===== src/rtl/bus_arbiter_pkg.sv =====
// bus_arbiter_pkg
//   Shared types and constants for the bus_arbiter slice.
//   - state_e        : arbiter FSM states (IDLE, ISSUE, WAIT)
//   - CORE / DEBUG   : requester indices (RISC-V core, debug system-bus access)
//   - NumRequesters  : number of requesters sharing the bus
package bus_arbiter_pkg;

  typedef enum logic [1:0] {
    IDLE  = 2'd0,
    ISSUE = 2'd1,
    WAIT  = 2'd2
  } state_e;

  localparam int unsigned CORE          = 0;
  localparam int unsigned DEBUG         = 1;
  localparam int unsigned NumRequesters = 2;

endpackage


===== src/rtl/arb_grant.sv =====
// arb_grant
//   Combinational two-way grant.
//   Configuration macro: BUS_ARBITER__ROUND_ROBIN_EN
//     defined   : on a tie the requester that did not win last time is granted
//     undefined : fixed priority, DEBUG always wins a tie (last_grant_i ignored)
//   Ports:
//     valid_i      [2] request valid per requester
//     last_grant_i     index of the most recently accepted requester
//     grant_o      [2] one-hot grant (all zero when nothing is valid)
//     grant_idx_o      index of the granted requester
module arb_grant
  import bus_arbiter_pkg::*;
(
  input  logic [NumRequesters-1:0] valid_i,
  input  logic                     last_grant_i,
  output logic [NumRequesters-1:0] grant_o,
  output logic                     grant_idx_o
);

  logic tie_winner;

`ifdef BUS_ARBITER__ROUND_ROBIN_EN
  assign tie_winner = ~last_grant_i;
`else
  logic unused_last_grant;
  assign unused_last_grant = last_grant_i;
  assign tie_winner        = 1'(DEBUG);
`endif

  always_comb begin
    grant_o     = '0;
    grant_idx_o = 1'b0;
    if (valid_i == '1) begin
      grant_idx_o = tie_winner;
    end else begin
      // A lone requester wins regardless of history.
      grant_idx_o = valid_i[DEBUG];
    end
    if (|valid_i) begin
      grant_o[grant_idx_o] = 1'b1;
    end
  end

endmodule


===== src/rtl/bus_arbiter.sv =====
// bus_arbiter
//   Shares one memory bus between the core (requester 0) and the debug
//   system-bus-access port (requester 1). One transaction in flight; the
//   response is routed back to its owner; hung accesses are terminated with
//   an error response after TimeoutCycles cycles in ISSUE/WAIT.
//   Configuration macro: BUS_ARBITER__ROUND_ROBIN_EN (round-robin tie-break,
//   otherwise debug wins ties).
//   Ports:
//     clk, rst_n                    clock, asynchronous active-low reset
//     req_valid/ready/write [2]     per-requester handshake and direction
//     req_addr/wdata/be     [2][*]  per-requester request fields
//     rsp_valid             [2]     one-cycle response pulse to the owner
//     rsp_rdata, rsp_error          shared response payload
//     mem_valid/write/addr/wdata/be downstream request
//     mem_ready                     downstream accept
//     mem_rsp_valid, mem_rdata      downstream response
module bus_arbiter
  import bus_arbiter_pkg::*;
#(
  parameter  int unsigned DataWidth        = 32,
  parameter  int unsigned ByteAddressWidth = 32,
  parameter  int unsigned ByteSize         = 8,
  parameter  int unsigned TimeoutCycles    = 255,
  localparam int unsigned Lanes            = DataWidth / ByteSize
) (
  input  logic                                          clk,
  input  logic                                          rst_n,
  input  logic [NumRequesters-1:0]                      req_valid,
  output logic [NumRequesters-1:0]                      req_ready,
  input  logic [NumRequesters-1:0]                      req_write,
  input  logic [NumRequesters-1:0][ByteAddressWidth-1:0] req_addr,
  input  logic [NumRequesters-1:0][DataWidth-1:0]       req_wdata,
  input  logic [NumRequesters-1:0][Lanes-1:0]           req_be,
  output logic [NumRequesters-1:0]                      rsp_valid,
  output logic [DataWidth-1:0]                          rsp_rdata,
  output logic                                          rsp_error,
  output logic                                          mem_valid,
  output logic                                          mem_write,
  output logic [ByteAddressWidth-1:0]                   mem_addr,
  output logic [DataWidth-1:0]                          mem_wdata,
  output logic [Lanes-1:0]                              mem_be,
  input  logic                                          mem_ready,
  input  logic                                          mem_rsp_valid,
  input  logic [DataWidth-1:0]                          mem_rdata
);

  localparam int unsigned     CntW    = $clog2(TimeoutCycles + 1);
  localparam logic [CntW-1:0] CntMax  = CntW'(TimeoutCycles);
  localparam logic [CntW-1:0] CntLast = CntW'(TimeoutCycles - 1);

  state_e                      state_q, state_d;
  logic                        owner_q;
  logic                        last_grant_q;
  logic                        write_q;
  logic [ByteAddressWidth-1:0] addr_q;
  logic [DataWidth-1:0]        wdata_q;
  logic [Lanes-1:0]            be_q;
  logic [CntW-1:0]             cnt_q;
  logic [NumRequesters-1:0]    rsp_valid_q;
  logic [DataWidth-1:0]        rsp_rdata_q;
  logic                        rsp_error_q;

  logic [NumRequesters-1:0]    grant;
  logic                        grant_idx;
  logic                        accept;
  logic                        expired;
  logic                        done_ok;
  logic                        done_err;

  arb_grant u_arb_grant (
    .valid_i      (req_valid),
    .last_grant_i (last_grant_q),
    .grant_o      (grant),
    .grant_idx_o  (grant_idx)
  );

  // cnt_q holds (cycles spent in ISSUE/WAIT) - 1, so expiry is seen in the
  // TimeoutCycles-th such cycle. It saturates so a handshake landing on the
  // expiry cycle still leaves the following WAIT cycle expired.
  assign expired = (cnt_q >= CntLast);

  always_ff @(posedge clk or negedge rst_n) begin
    if (!rst_n) begin
      state_q <= IDLE;
    end else begin
      state_q <= state_d;
    end
  end

  // Completion by the subordinate always outranks expiry in the same cycle.
  always_comb begin
    state_d  = state_q;
    accept   = 1'b0;
    done_ok  = 1'b0;
    done_err = 1'b0;
    unique case (state_q)
      IDLE: begin
        if (|req_valid) begin
          accept  = 1'b1;
          state_d = ISSUE;
        end
      end
      ISSUE: begin
        if (mem_ready) begin
          state_d = WAIT;
        end else if (expired) begin
          done_err = 1'b1;
          state_d  = IDLE;
        end
      end
      WAIT: begin
        if (mem_rsp_valid) begin
          done_ok = 1'b1;
          state_d = IDLE;
        end else if (expired) begin
          done_err = 1'b1;
          state_d  = IDLE;
        end
      end
      default: state_d = IDLE;
    endcase
  end

  // rst_n gates req_ready so nothing looks accepted while reset is held.
  always_comb begin
    req_ready = '0;
    mem_valid = 1'b0;
    if (state_q == IDLE && rst_n) begin
      req_ready = grant;
    end
    if (state_q == ISSUE) begin
      mem_valid = 1'b1;
    end
  end

  always_ff @(posedge clk or negedge rst_n) begin
    if (!rst_n) begin
      owner_q      <= 1'b0;
      last_grant_q <= 1'b1;
      write_q      <= 1'b0;
      addr_q       <= '0;
      wdata_q      <= '0;
      be_q         <= '0;
      cnt_q        <= '0;
      rsp_valid_q  <= '0;
      rsp_rdata_q  <= '0;
      rsp_error_q  <= 1'b0;
    end else begin
      rsp_valid_q <= '0;
      if (accept) begin
        owner_q      <= grant_idx;
        last_grant_q <= grant_idx;
        write_q      <= req_write[grant_idx];
        addr_q       <= req_addr[grant_idx];
        wdata_q      <= req_wdata[grant_idx];
        be_q         <= req_be[grant_idx];
        cnt_q        <= '0;
      end else if (state_q != IDLE && cnt_q != CntMax) begin
        cnt_q <= cnt_q + 1'b1;
      end
      if (done_ok) begin
        rsp_valid_q[owner_q] <= 1'b1;
        rsp_rdata_q          <= write_q ? '0 : mem_rdata;
        rsp_error_q          <= 1'b0;
      end else if (done_err) begin
        rsp_valid_q[owner_q] <= 1'b1;
        rsp_rdata_q          <= '0;
        rsp_error_q          <= 1'b1;
      end
    end
  end

  assign rsp_valid = rsp_valid_q;
  assign rsp_rdata = rsp_rdata_q;
  assign rsp_error = rsp_error_q;
  assign mem_write = write_q;
  assign mem_addr  = addr_q;
  assign mem_wdata = wdata_q;
  assign mem_be    = be_q;

endmodule


===== config.mk =====
export PLATFORM = ihp-sg13g2
export DESIGN_NAME = bus_arbiter
export DESIGN_NICKNAME = d
export VERILOG_FILES = /design/src/rtl/bus_arbiter_pkg.sv /design/src/rtl/arb_grant.sv /design/src/rtl/bus_arbiter.sv
export SDC_FILE = /design/constraint.sdc
export NUM_CORES = 1
export LEC_CHECK = 0
export BUFFER_PORTS_ARGS = -buffer_cell sg13g2_buf_2
export CELL_PAD_IN_SITES_DETAIL_PLACEMENT = 1
export CELL_PAD_IN_SITES_GLOBAL_PLACEMENT = 2
export CORE_ASPECT_RATIO = 0.6
export CORE_UTILIZATION = 25
export CTS_CLUSTER_SIZE = 5
export DETAILED_ROUTE_END_ITERATION = 8
export PLACE_DENSITY = 0.78
export SLEW_MARGIN = 20
export SYNTH_ARGS = -nofsm -noshare
export SYNTH_HDL_FRONTEND = slang
export SYNTH_HIERARCHICAL = 1
export SYNTH_SLANG_ARGS = --single-unit

===== constraint.sdc =====
create_clock -name clk -period 2.08 [get_ports clk]
set_input_delay 0.624 -clock clk [delete_from_list [all_inputs] [get_ports clk]]
set_output_delay 0.624 -clock clk [all_outputs]
set_load 0.05 [all_outputs]

==> summary.md, run 1 <==
| Metric | Value |
|---|---|
| Status | complete, but fails checks |
| Violated checks | max-fanout violations |
| Core ar. | 38400 um2 |
| Tmin final | 1730 ps |
| Worst Max-Slew Pin Slew | 344 ps |
| Final GP Congestion | 0.598 |
| Die height | around 190 um |
| Pre-Repair DR Iteration Count | 4 |
| Synth warn | 4 |
| CP peak stage delay | roughly 220 ps |
| Post-Syn Area | 9700 um2 |
| Kind of critical path | flip-flop to output port |
| WL/cell | 30.4 um |
| WL final | 28600 um |
| ANT cells | 0 |
| Slew headroom | 86.3% |
| # nets final | roughly 1.1k |
| Maximum VDD drop | around 6.3 mV |
| Syn Nets | 734 |
| Post-route ant nets | 0 |
| Hold Crit Class | flip-flop to flip-flop |
| DR vias/cell | between 5 and 6 |
| Clk Tree Root Cell | buf_8 |
| Tapcell Cnt | 0 |
| Avg Cell Area, Syn | 17.4 um2 |
| Fmax | 0.579 GHz |
| Clock skew | 13.1 ps |
| Sw frac | 33.0% |
| Internal Power | 7.77 mW |
| Routed wl Metal4 | 1 um |
| Hold_buf cts | 0 |
| Initial antenna violation count | 0 |
| Remaining DRCs | 0 |
| Post-CTS Setup Bufs | 0 |
| Clock power share | between 20% and 30% |
| Row count | 40 |
| Number of global-route vias before repair | between 5k and 6k |
| Setup TNS | 0 ps |
| Worst EP arrival | 1100 ps |
| Clock sink count | roughly 120 |
| Area growth, synth to finish | 45.3% |
| Sequential Power Share | 40.6% |
| Total track usage | roughly 7% |
| Total grt overflow | 0 |
| H-tree depth | 5 |
| Critical path startpoint category | flip-flop |
| CP max FO | 6 |
| Crit-path slowest cell | dfrbpq_1 |
| Placed wire-length estimate | 23600 um |
| Crit path cell chain | nor2_1, and3_1, buf_2 |
| CTS resizes | 0 |
| Routed wl Metal3 | 15200 um |
| Pwr/cell area | roughly 820 nW/um2 |
| Lkg Pwr | 1540 nW |
| RSZ-0062 raised after global routing | false |
| NetSw | roughly 3.8 mW |
| Max-fanout violation count | 1 |
| Data required, critical path | 1460 ps |
| Die Wd | between 200 and 300 um |
| CTS tree | built |
| Cts bufs inserted | 49 |
| Fraction of final layout cells sized beyond drive strength 1 | 36.6% |
| Mapped Cells | 558 |
| Critical Path End Type | output port |
| Final hold slack | between 200 and 300 ps |
| Worst-skew pair later-pin latency | 370 ps |
| Total number of vias | roughly 5k |
| Logic pwr share | roughly a third |
| Die area | between 50000 and 60000 um2 |
| Initial drt markers | 133 |
| First-pass GRT wire length | 43100 um |
| Initial Utilization | roughly 25% |
| Wl on Metal2 | 13400 um |
| Port Buf Inserts | 282 |
| Largest net degree at the start of global routing | 17 |
| Clock buffer depth | 3 |
| Tcrit/Tclk final | a little over 80% |
| Max-cap violations | 0 |
| Fin. max-slew vios | 0 |
| Count of final setup violators | 0 |
| Clock Pin Slew Worst Setup and Hold Paths | roughly 20 ps |
| I/O pin cnt | 283 |
| Fin. Hold Viols | 0 |
cell usage in the layout, fill, tap and decap left out:
master / count
nor3_1: 4
or3_1: 1
nand3_1: 3
or2_2: 1
buf_16: 16
or4_1: 1
nor3_2: 1
and2_1: 33
buf_8: 35
nor2b_1: 70
nand3b_1: 3
nand2_1: 73
nand2b_1: 5
a221oi_1: 1
and3_1: 4
mux2_1: 3
a21o_1: 34
a21oi_1: 71
buf_1: 73
nor2b_2: 1
buf_2: 287
buf_4: 2
o21ai_1: 77
inv_1: 18
nand4_1: 1
dfrbpq_1: 115
nor2_1: 6
nand2_2: 1
and4_1: 1
power by group through the flow:
| stage | clock network [mW] | registers, mW | logic (mW) |
|---|---|---|---|
| final | 3.22 | 4.70 | 3.67 |
| after global routing | 3.41 | 4.78 | 3.95 |
| after CTS | 3.27 | 4.71 | 3.73 |
| after detailed placement | 0 | 4.72 | 3.73 |
| after global placement | 0 | 4.70 | 3.69 |
| after floorplan | 0 | 6.12 | 0.950 |
registers in the layout, summed over array words and instances, names as in the netlist, 2 cells and up:
signal,cells
rsp_valid,2
state_q,2
rsp_rdata,32
mem_be,4
cnt_q,8
mem_wdata,32
mem_addr,32
metrics by stage:
step / setup WS, ps / power [mW] / instances / area [um2] / utilization, %
floorplan: 504 / 7.07 / 558 / 9700 / -
global route: 276 / 12.1 / 941 / 14100 / 36.7
detailed placement: 299 / 8.45 / 879 / 12500 / 32.6
finish: 353 / 11.6 / 941 / 14100 / 36.7
global placement: 355 / 8.39 / 879 / 12500 / 32.6
CTS: 327 / 11.7 / 941 / 14100 / 36.7
cell type report:
| class | count | area [um2] |
|---|---|---|
| clock buffers | 49 | 1500 |
| clock inverters | 13 | 70.8 |
| fillers | 2717 | 24300 |
| inverters | 5 | 27.2 |
| multi-input cells | 395 | 3650 |
| flip-flops and latches | 115 | 5630 |
| repair buffers | 364 | 3210 |
layer usage:
layer	GRT usage (%)	part of all wire [%]	up-vias
Metal2	14.0	47	2279
Metal5	0	0	-
Metal1	-	-	2723
Metal3	13.5	53	2
Metal4	0	0.0035	0
path summary, 6_finish.rpt:
path                                      end    startpoint  slack [ps]  depth (start not counted)
max in group asynchronous         mem_addr[8]         rst_n         840                          4
worst min register to register   mem_wdata[2]  mem_wdata[2]         280                          2
worst min-delay path             mem_wdata[2]  mem_wdata[2]         280                          2
worst max-delay path             req_ready[1]    state_q[0]         350                          3
worst max register to register  rsp_rdata[22]      cnt_q[1]         660                          6
min in group asynchronous        mem_addr[24]         rst_n         510                          1
critical path: cells and delay by family (launching register included):
family,cells,cell delay (ps)
simple gates,2,380
flops,1,220
buf+inv,1,150
Note: power is estimated with default switching activity, not from simulation.
==> inputs of run 2 (changes only) <==
--- a/config.mk
+++ b/config.mk
@@ -5,6 +5,7 @@
 export SDC_FILE = /design/constraint.sdc
 export NUM_CORES = 1
 export LEC_CHECK = 0
+export ABC_AREA = 1
 export BUFFER_PORTS_ARGS = -buffer_cell sg13g2_buf_2
 export CELL_PAD_IN_SITES_DETAIL_PLACEMENT = 1
 export CELL_PAD_IN_SITES_GLOBAL_PLACEMENT = 2
@@ -12,7 +13,7 @@
 export CORE_UTILIZATION = 25
 export CTS_CLUSTER_SIZE = 5
 export DETAILED_ROUTE_END_ITERATION = 8
-export PLACE_DENSITY = 0.78
+export PLACE_DENSITY = 0.8
 export SLEW_MARGIN = 20
 export SYNTH_ARGS = -nofsm -noshare
 export SYNTH_HDL_FRONTEND = slang
==> constraint.sdc (replaced) <==
create_clock -name clk -period 1.8 [get_ports clk]
set_input_delay 0.54 -clock clk [delete_from_list [all_inputs] [get_ports clk]]
set_output_delay 0.54 -clock clk [all_outputs]
set_load 0.05 [all_outputs]
==> run 2 against run 1 <==
  * The flow still finishes with violations (max-fanout violations)
  * Global-route usage grew 0.50 points
  * Flip-flop and latch count is the same
  * Synthesized area shrank 1.9%
  * Hold slack lost 37 ps
  * Non-clock buffer count shrank 10
  * Sequential power grew 15%
  * Final area shrank 2.1%
  * Sequential share of layout area grew 0.87 points
  * Critical endpoint unchanged
==> summary.md, run 2 <==
| Metric | Value |
|---|---|
| Synth warn | 4 (unchanged) |
| Count of final setup violators | 0 (unchanged) |
| Row count | 39 (-2.5%) |
| Fmax | between 0.6 and 0.7 GHz |
| Port Buf Inserts | 282 (unchanged) |
| Worst flop-to-flop path endpoint | mem_be[0] |
| Post-Syn Area | 9520 um2 (-1.9%) |
| Clock Pin Slew Worst Setup and Hold Paths | 20 ps (about the same) |
| NetSw | 4.57 mW (+20%) |
| Core ar. | 37100 um2 (-3.4%) |
| WL/cell | 31.3 um (+3.1%) |
| R2R Setup Slk | 420 ps (-240 ps) |
| Crit-path slowest cell | dfrbpq_1 |
| Violated checks | max-fanout violations |
| Worst Max-Slew Pin Slew | 324 ps (-20.3 ps) |
| Largest net degree at the start of global routing | 17 (unchanged) |
| Total number of vias | 5152 (+3.0%) |
| Tcrit/Tclk final | 85.6% |
| Most common cell after layout, fill and taps aside | buf_2 |
| Final core occ | 37.2% (+0.49 points) |
| CTS tree | built |
| Worst r2r src | state_q[1] |
| Commonest non-fill, non-tap cells in the layout | buf_2, nand2_1, dfrbpq_1 |
| Tmin final | roughly 1500 ps |
| Pwr/cell area | 980 nW/um2 (+19%) |
| Clk Tree Root Cell | buf_8 |
| Clock sink count | 115 (unchanged) |
| Maximum VDD drop | 10.6 mV (+69%) |
| Sw frac | 33.8% (+0.82 points) |
| WHS Endpoint | rsp_valid[0] |
| Initial drt markers | 159 (+20%) |
| Clock skew | 11.8 ps (-1.22 ps) |
| Post-route ant nets | 0 (unchanged) |
| CP Buf/Inv Count | 1 (unchanged) |
| Die Wd | 287 um (-0.83%) |
| Post-CTS Setup Bufs | 0 (unchanged) |
| Lkg Pwr | 1460 nW (-5.5%) |
| CP max FO | 4 (-2) |
| Worst Hold Path Cells | 1 (-1) |
| CP top delay family | simple AND/OR/NAND/NOR gates |
| Setup TNS | 0 ps (unchanged) |
| Cts bufs inserted | 49 (unchanged) |
| H-tree depth | 5 (unchanged) |
| Tapcell Cnt | 0 (unchanged) |
| ANT cells | 0 (unchanged) |
| Final GP Congestion | 0.617 (+3.2%) |
| HP Start | owner_q |
| Area growth, synth to finish | 44.9% |
| Fillers | 2684 (-1.2%) |
| Remaining DRCs | 0 (unchanged) |
| Die area | 53400 um2 (-1.6%) |
| Total grt overflow | 0 (unchanged) |
| Number of global-route vias before repair | 5993 (+0.93%) |
| RSZ-0062 raised after global routing | false |
| CTS resizes | 0 (unchanged) |
| Critical Path End Type | output port |
| Placed wire-length estimate | 24800 um (+5.3%) |
| Post-DP Area | 12200 um2 (-2.4%) |
| Worst-skew pair later-pin latency | 380 ps (about the same) |
| Reg2reg path depth | 7 (+1) |
| Internal Power | 8.94 mW (+15%) |
| Die height | 186 um (-0.76%) |
| Pre-Repair DR Iteration Count | 4 (unchanged) |
| Kind of critical path | flip-flop to output port |
| Hold Crit Class | flip-flop to flip-flop |
| Syn Nets | 767 (+4.5%) |
| Clock buffer depth | 3 (unchanged) |
| Critical path startpoint category | flip-flop |
| Fin. max-slew vios | 0 (unchanged) |
| First-pass GRT wire length | 43900 um (+1.9%) |
| Max-cap violations | 0 (unchanged) |
| Data required, critical path | 1260 ps (-200 ps) |
| Hold_buf cts | 0 (unchanged) |
| Sequential Power Share | 40.1% (-0.5 points) |
| CP peak stage delay | 210 ps (about the same) |
| Fin. Hold Viols | 0 (unchanged) |
| Initial antenna violation count | 0 (unchanged) |
| Logic pwr share | 32.4% (+0.7 points) |
| Total track usage | 7.40% (+0.50 points) |
| Worst EP arrival | 1000 ps (-100 ps) |
| Crit path cell chain | nor2_2, and3_1, buf_2 |
| Slew headroom | 87.1% (+0.81 points) |
| I/O pin cnt | 283 (unchanged) |
| Mapped Cells | 591 (+5.9%) |
| Max-fanout violation count | 1 (unchanged) |
| Status | complete, but fails checks |
| DR vias/cell | 5.29 (-0.43%) |
| # nets final | 1138 (+2.9%) |
| Clock power share | 27.5% (-0.3 points) |
| Avg Cell Area, Syn | 16.1 um2 (-7.3%) |
| Fraction of final layout cells sized beyond drive strength 1 | 36.3% (-0.28 points) |
| Initial Utilization | 25.7% (+0.41 points) |
| WL final | 30500 um (+6.6%) |
| Final hold slack | 244 ps (-37.2 ps) |
| Final Cell Area | 13800 um2 (-2.1%) |
==> run 2: how the worst max path moves through the flow <==
stage | slack, ps | start | cells past startpoint | to
floorplan | 410 | req_valid[0] | 3 | req_ready[0]
global placement | 110 | req_valid[1] | 7 | mem_write
detailed placement | 40 | req_valid[1] | 7 | mem_write
CTS | 200 | state_q[1] | 3 | req_ready[1]
global route | 160 | state_q[1] | 3 | req_ready[1]
finish | 260 | state_q[1] | 3 | req_ready[1]
==> run 2: worst register-to-register path: stages (launching register included) <==
cell,delay (ps)
dfrbpq_1,210
nor2_2,140
o21ai_1,210
nor2b_1,180
buf_2,180
buf_1,210
nand2_1,90
nand3_1,50
==> run 2: stage by stage <==
stage          setup slack, ps  power [mW]  std cells
2_1_floorplan              412        8.30        591
3_3_place_gp               110        9.83        911
3_5_place_dp              39.4        9.87        911
4_1_cts                    205        13.6        973
5_1_grt                    160        14.2        973
6_report                   259        13.5        973
==> run 2: area by class of cell <==
type,count,area (um2),share of cell area [%]
repair buffers,354,3120,22.6
inverters,62,341,2.47
multi-input cells,380,3130,22.7
clock inverters,13,70.8,0.513
clock buffers,49,1500,10.9
flip-flops and latches,115,5630,40.8
==> run 2: per-layer routing <==
layer   global-route usage, %  vias up  routed length, um  share of wire [%]
Metal1                      -     2739                  -                  -
Metal2                   14.8     2395              13700                 45
Metal4                      0        0                119               0.39
Metal5                      0        -                  0                  0
Metal3                   14.7       18              16600                 55
==> run 2: power by group through the flow <==
stage / clock network [mW] / logic, mW / registers (mW)
2_1_floorplan: 0 / 1.23 / 7.06
3_3_place_gp: 0 / 4.40 / 5.43
3_5_place_dp: 0 / 4.43 / 5.43
4_1_cts: 3.77 / 4.45 / 5.42
5_1_grt: 3.94 / 4.72 / 5.51
6_report: 3.72 / 4.38 / 5.41
==> inputs of run 3 (changes only) <==
--- a/config.mk
+++ b/config.mk
@@ -14,6 +14,7 @@
 export CTS_CLUSTER_SIZE = 5
 export DETAILED_ROUTE_END_ITERATION = 8
 export PLACE_DENSITY = 0.8
+export REMOVE_ABC_BUFFERS = 1
 export SLEW_MARGIN = 20
 export SYNTH_ARGS = -nofsm -noshare
 export SYNTH_HDL_FRONTEND = slang
==> run 3 against run 2 <==
  * The run still ends with max-fanout violations unresolved
  * Total power increased by 0.58%
  * Clock-buffer cell count did not move
  * Clock skew fell by 1.5 ps
  * Routed wire length is 0.35% higher
  * Via count rose by 1.2%
  * Final area increased by 1.1%
  * Critical path type unchanged
==> summary.md, run 3 (same netlist as run 2, synthesis figures left out) <==
| Metric | Value |
|---|---|
| Core ar. | 37100 um2 (unchanged) |
| Internal Power | 9.01 mW (+0.70%) |
| Area growth, synth to finish | 46.5% |
| Die Wd | 287 um (unchanged) |
| Clock skew | 10.3 ps (-1.50 ps) |
| Logic pwr share | 32.7% (+0.3 points) |
| Total track usage | 7.45% (+0.049 points) |
| Port Buf Inserts | 282 (unchanged) |
| Worst EP arrival | 980 ps (-20 ps) |
| Number of global-route vias before repair | 6162 (+2.8%) |
| Tcrit/Tclk final | 84.2% (-1.4 points) |
| I/O pin cnt | 283 (unchanged) |
| Count of final setup violators | 0 (unchanged) |
| Hold Crit Class | flip-flop to flip-flop |
| Slew headroom | 84.2% (-2.9 points) |
| Wl on Metal2 | 14500 um (+5.5%) |
| Fin. Hold Viols | 0 (unchanged) |
| Post-DP Area | 12400 um2 (+1.3%) |
| Die height | 186 um (unchanged) |
| Die area | 53400 um2 (unchanged) |
| Crit path cell chain | nor2_2, and3_1, buf_2 |
| Hold_buf cts | 0 (unchanged) |
| Worst Max-Slew Pin Slew | 396 ps (+72.0 ps) |
| Routed wl Metal4 | 133 um (+12%) |
| CTS resizes | 0 (unchanged) |
| Most common cell after layout, fill and taps aside | buf_2 |
| Violated checks | max-fanout violations |
| Final Cell Area | 14000 um2 (+1.1%) |
| DR vias/cell | 5.32 (+0.40%) |
| Final GP Congestion | 0.612 (-0.76%) |
| Total number of vias | 5215 (+1.2%) |
| Clock sink count | 115 (unchanged) |
| Tot Pwr | 13.6 mW (+0.58%) |
| WL final | 30600 um (+0.35%) |
| RSZ-0062 raised after global routing | false |
| Post-CTS Setup Bufs | 0 (unchanged) |
| Row count | 39 (unchanged) |
| Initial drt markers | 165 (+3.8%) |
| Critical Path End Type | output port |
| Data required, critical path | 1260 ps (about the same) |
| Tapcell Cnt | 0 (unchanged) |
| Critical path startpoint category | flip-flop |
| Total grt overflow | 0 (unchanged) |
| CP Buf/Inv Count | 1 (unchanged) |
| Fraction of final layout cells sized beyond drive strength 1 | 37.3% (+1.0 points) |
| Max-cap violations | 0 (unchanged) |
| CP max FO | 4 (unchanged) |
| Remaining DRCs | 0 (unchanged) |
| Maximum VDD drop | 19.1 mV (+81%) |
| ANT cells | 0 (unchanged) |
| Pre-Repair DR Iteration Count | 4 (unchanged) |
| Pwr/cell area | 974 nW/um2 (-0.53%) |
| Fin. max-slew vios | 0 (unchanged) |
| Final hold slack | 257 ps (+12.2 ps) |
| Tmin final | 1520 ps (-25.3 ps) |
| Clock buffer depth | 3 (unchanged) |
| Worst-skew pair later-pin latency | 370 ps (about the same) |
| Commonest non-fill, non-tap cells in the layout | buf_2, nand2_1, dfrbpq_1 |
| Largest net degree at the start of global routing | 17 (unchanged) |
| Pre-CTS setup slack | 139 ps (+99.4 ps) |
| Cts bufs inserted | 49 (unchanged) |
| Setup TNS | 0 ps (unchanged) |
| CTS tree | built |
| Lkg Pwr | 1460 nW (about the same) |
| First-pass GRT wire length | 44600 um (+1.5%) |
| Setup ws final | 284 ps (+25.3 ps) |
| Crit-path slowest cell | dfrbpq_1 |
| CP top delay family | simple AND/OR/NAND/NOR gates |
| Clock Pin Slew Worst Setup and Hold Paths | 20 ps (about the same) |
| Post-route ant nets | 0 (unchanged) |
| Clk Tree Root Cell | buf_8 |
| WL/cell | 31.2 um (-0.47%) |
| Status | complete, but fails checks |
| H-tree depth | 5 (unchanged) |
| NetSw | 4.58 mW (+0.34%) |
| Clock power share | 27.4% (about the same) |
| Routed wl Metal3 | 16000 um (-4.0%) |
| # nets final | 1146 (+0.70%) |
| Initial antenna violation count | 0 (unchanged) |
| Max-fanout violation count | 1 (unchanged) |
| Fmax | 0.660 GHz (+1.7%) |
| Sw frac | 33.7% (-0.079 points) |
| Placed wire-length estimate | 25200 um (+1.4%) |
| Sequential Power Share | 39.9% (-0.2 points) |
| Initial Utilization | 25.7% (unchanged) |
| CP peak stage delay | 210 ps (about the same) |
| Kind of critical path | flip-flop to output port |
## run 3: changes by cell type in the layout (fill, tap and decap cells not counted)
cell / before / now
buf_1: 62 / 57
buf_2: 290 / 298
buf_8: 34 / 39
## run 3: worst reg2reg max path, delay by kind of cell, from the launching register on
family | cells | stage delay, ps
and+or+nand+nor | 6 | 940
buffers and inverters | 1 | 80
DFF | 1 | 230
## run 3: layout make-up
type	instances	area, um2
Fill cell	2684	23100
Sequential cell	115	5630
Timing Repair Buffer	362	3270
Multi-Input combinational cell	380	3130
Clock buffer	49	1500
Inverter	62	341
Clock inverter	13	70.8
## run 3: path summary, 6_finish.rpt
check	cells past startpoint	endpoint	slack [ps]	startpoint
max in group asynchronous	4	rsp_rdata[21]	700	rst_n
max reg2reg	7	cnt_q[6]	430	cnt_q[1]
min	1	rsp_valid[0]	260	owner_q
max	3	req_ready[1]	280	state_q[1]
min reg2reg	1	rsp_valid[0]	260	owner_q
min in group asynchronous	3	mem_addr[1]	760	rst_n
## run 3: per-layer routing
metal	vias to the layer above	share of wire, %	track usage (%)
Metal2	2435	47	15.4
Metal1	2754	-	-
Metal5	-	0	0
Metal4	0	0.44	0
Metal3	26	52	14.4
## run 3: per-stage QoR
step,utilization [%],instances
3_3_place_gp,33.4,919
2_1_floorplan,-,557
6_report,37.6,981
3_5_place_dp,33.4,919
5_1_grt,37.6,981
4_1_cts,37.6,981
## run 3: power groups by stage
stage / Clock [mW] / Sequential, mW / Combinational (mW)
CTS: 3.77 / 5.43 / 4.53
detailed placement: 0 / 5.44 / 4.53
global placement: 0 / 5.43 / 4.49
floorplan: 0 / 7.06 / 1.21
global route: 3.92 / 5.52 / 4.81
finish: 3.73 / 5.42 / 4.44
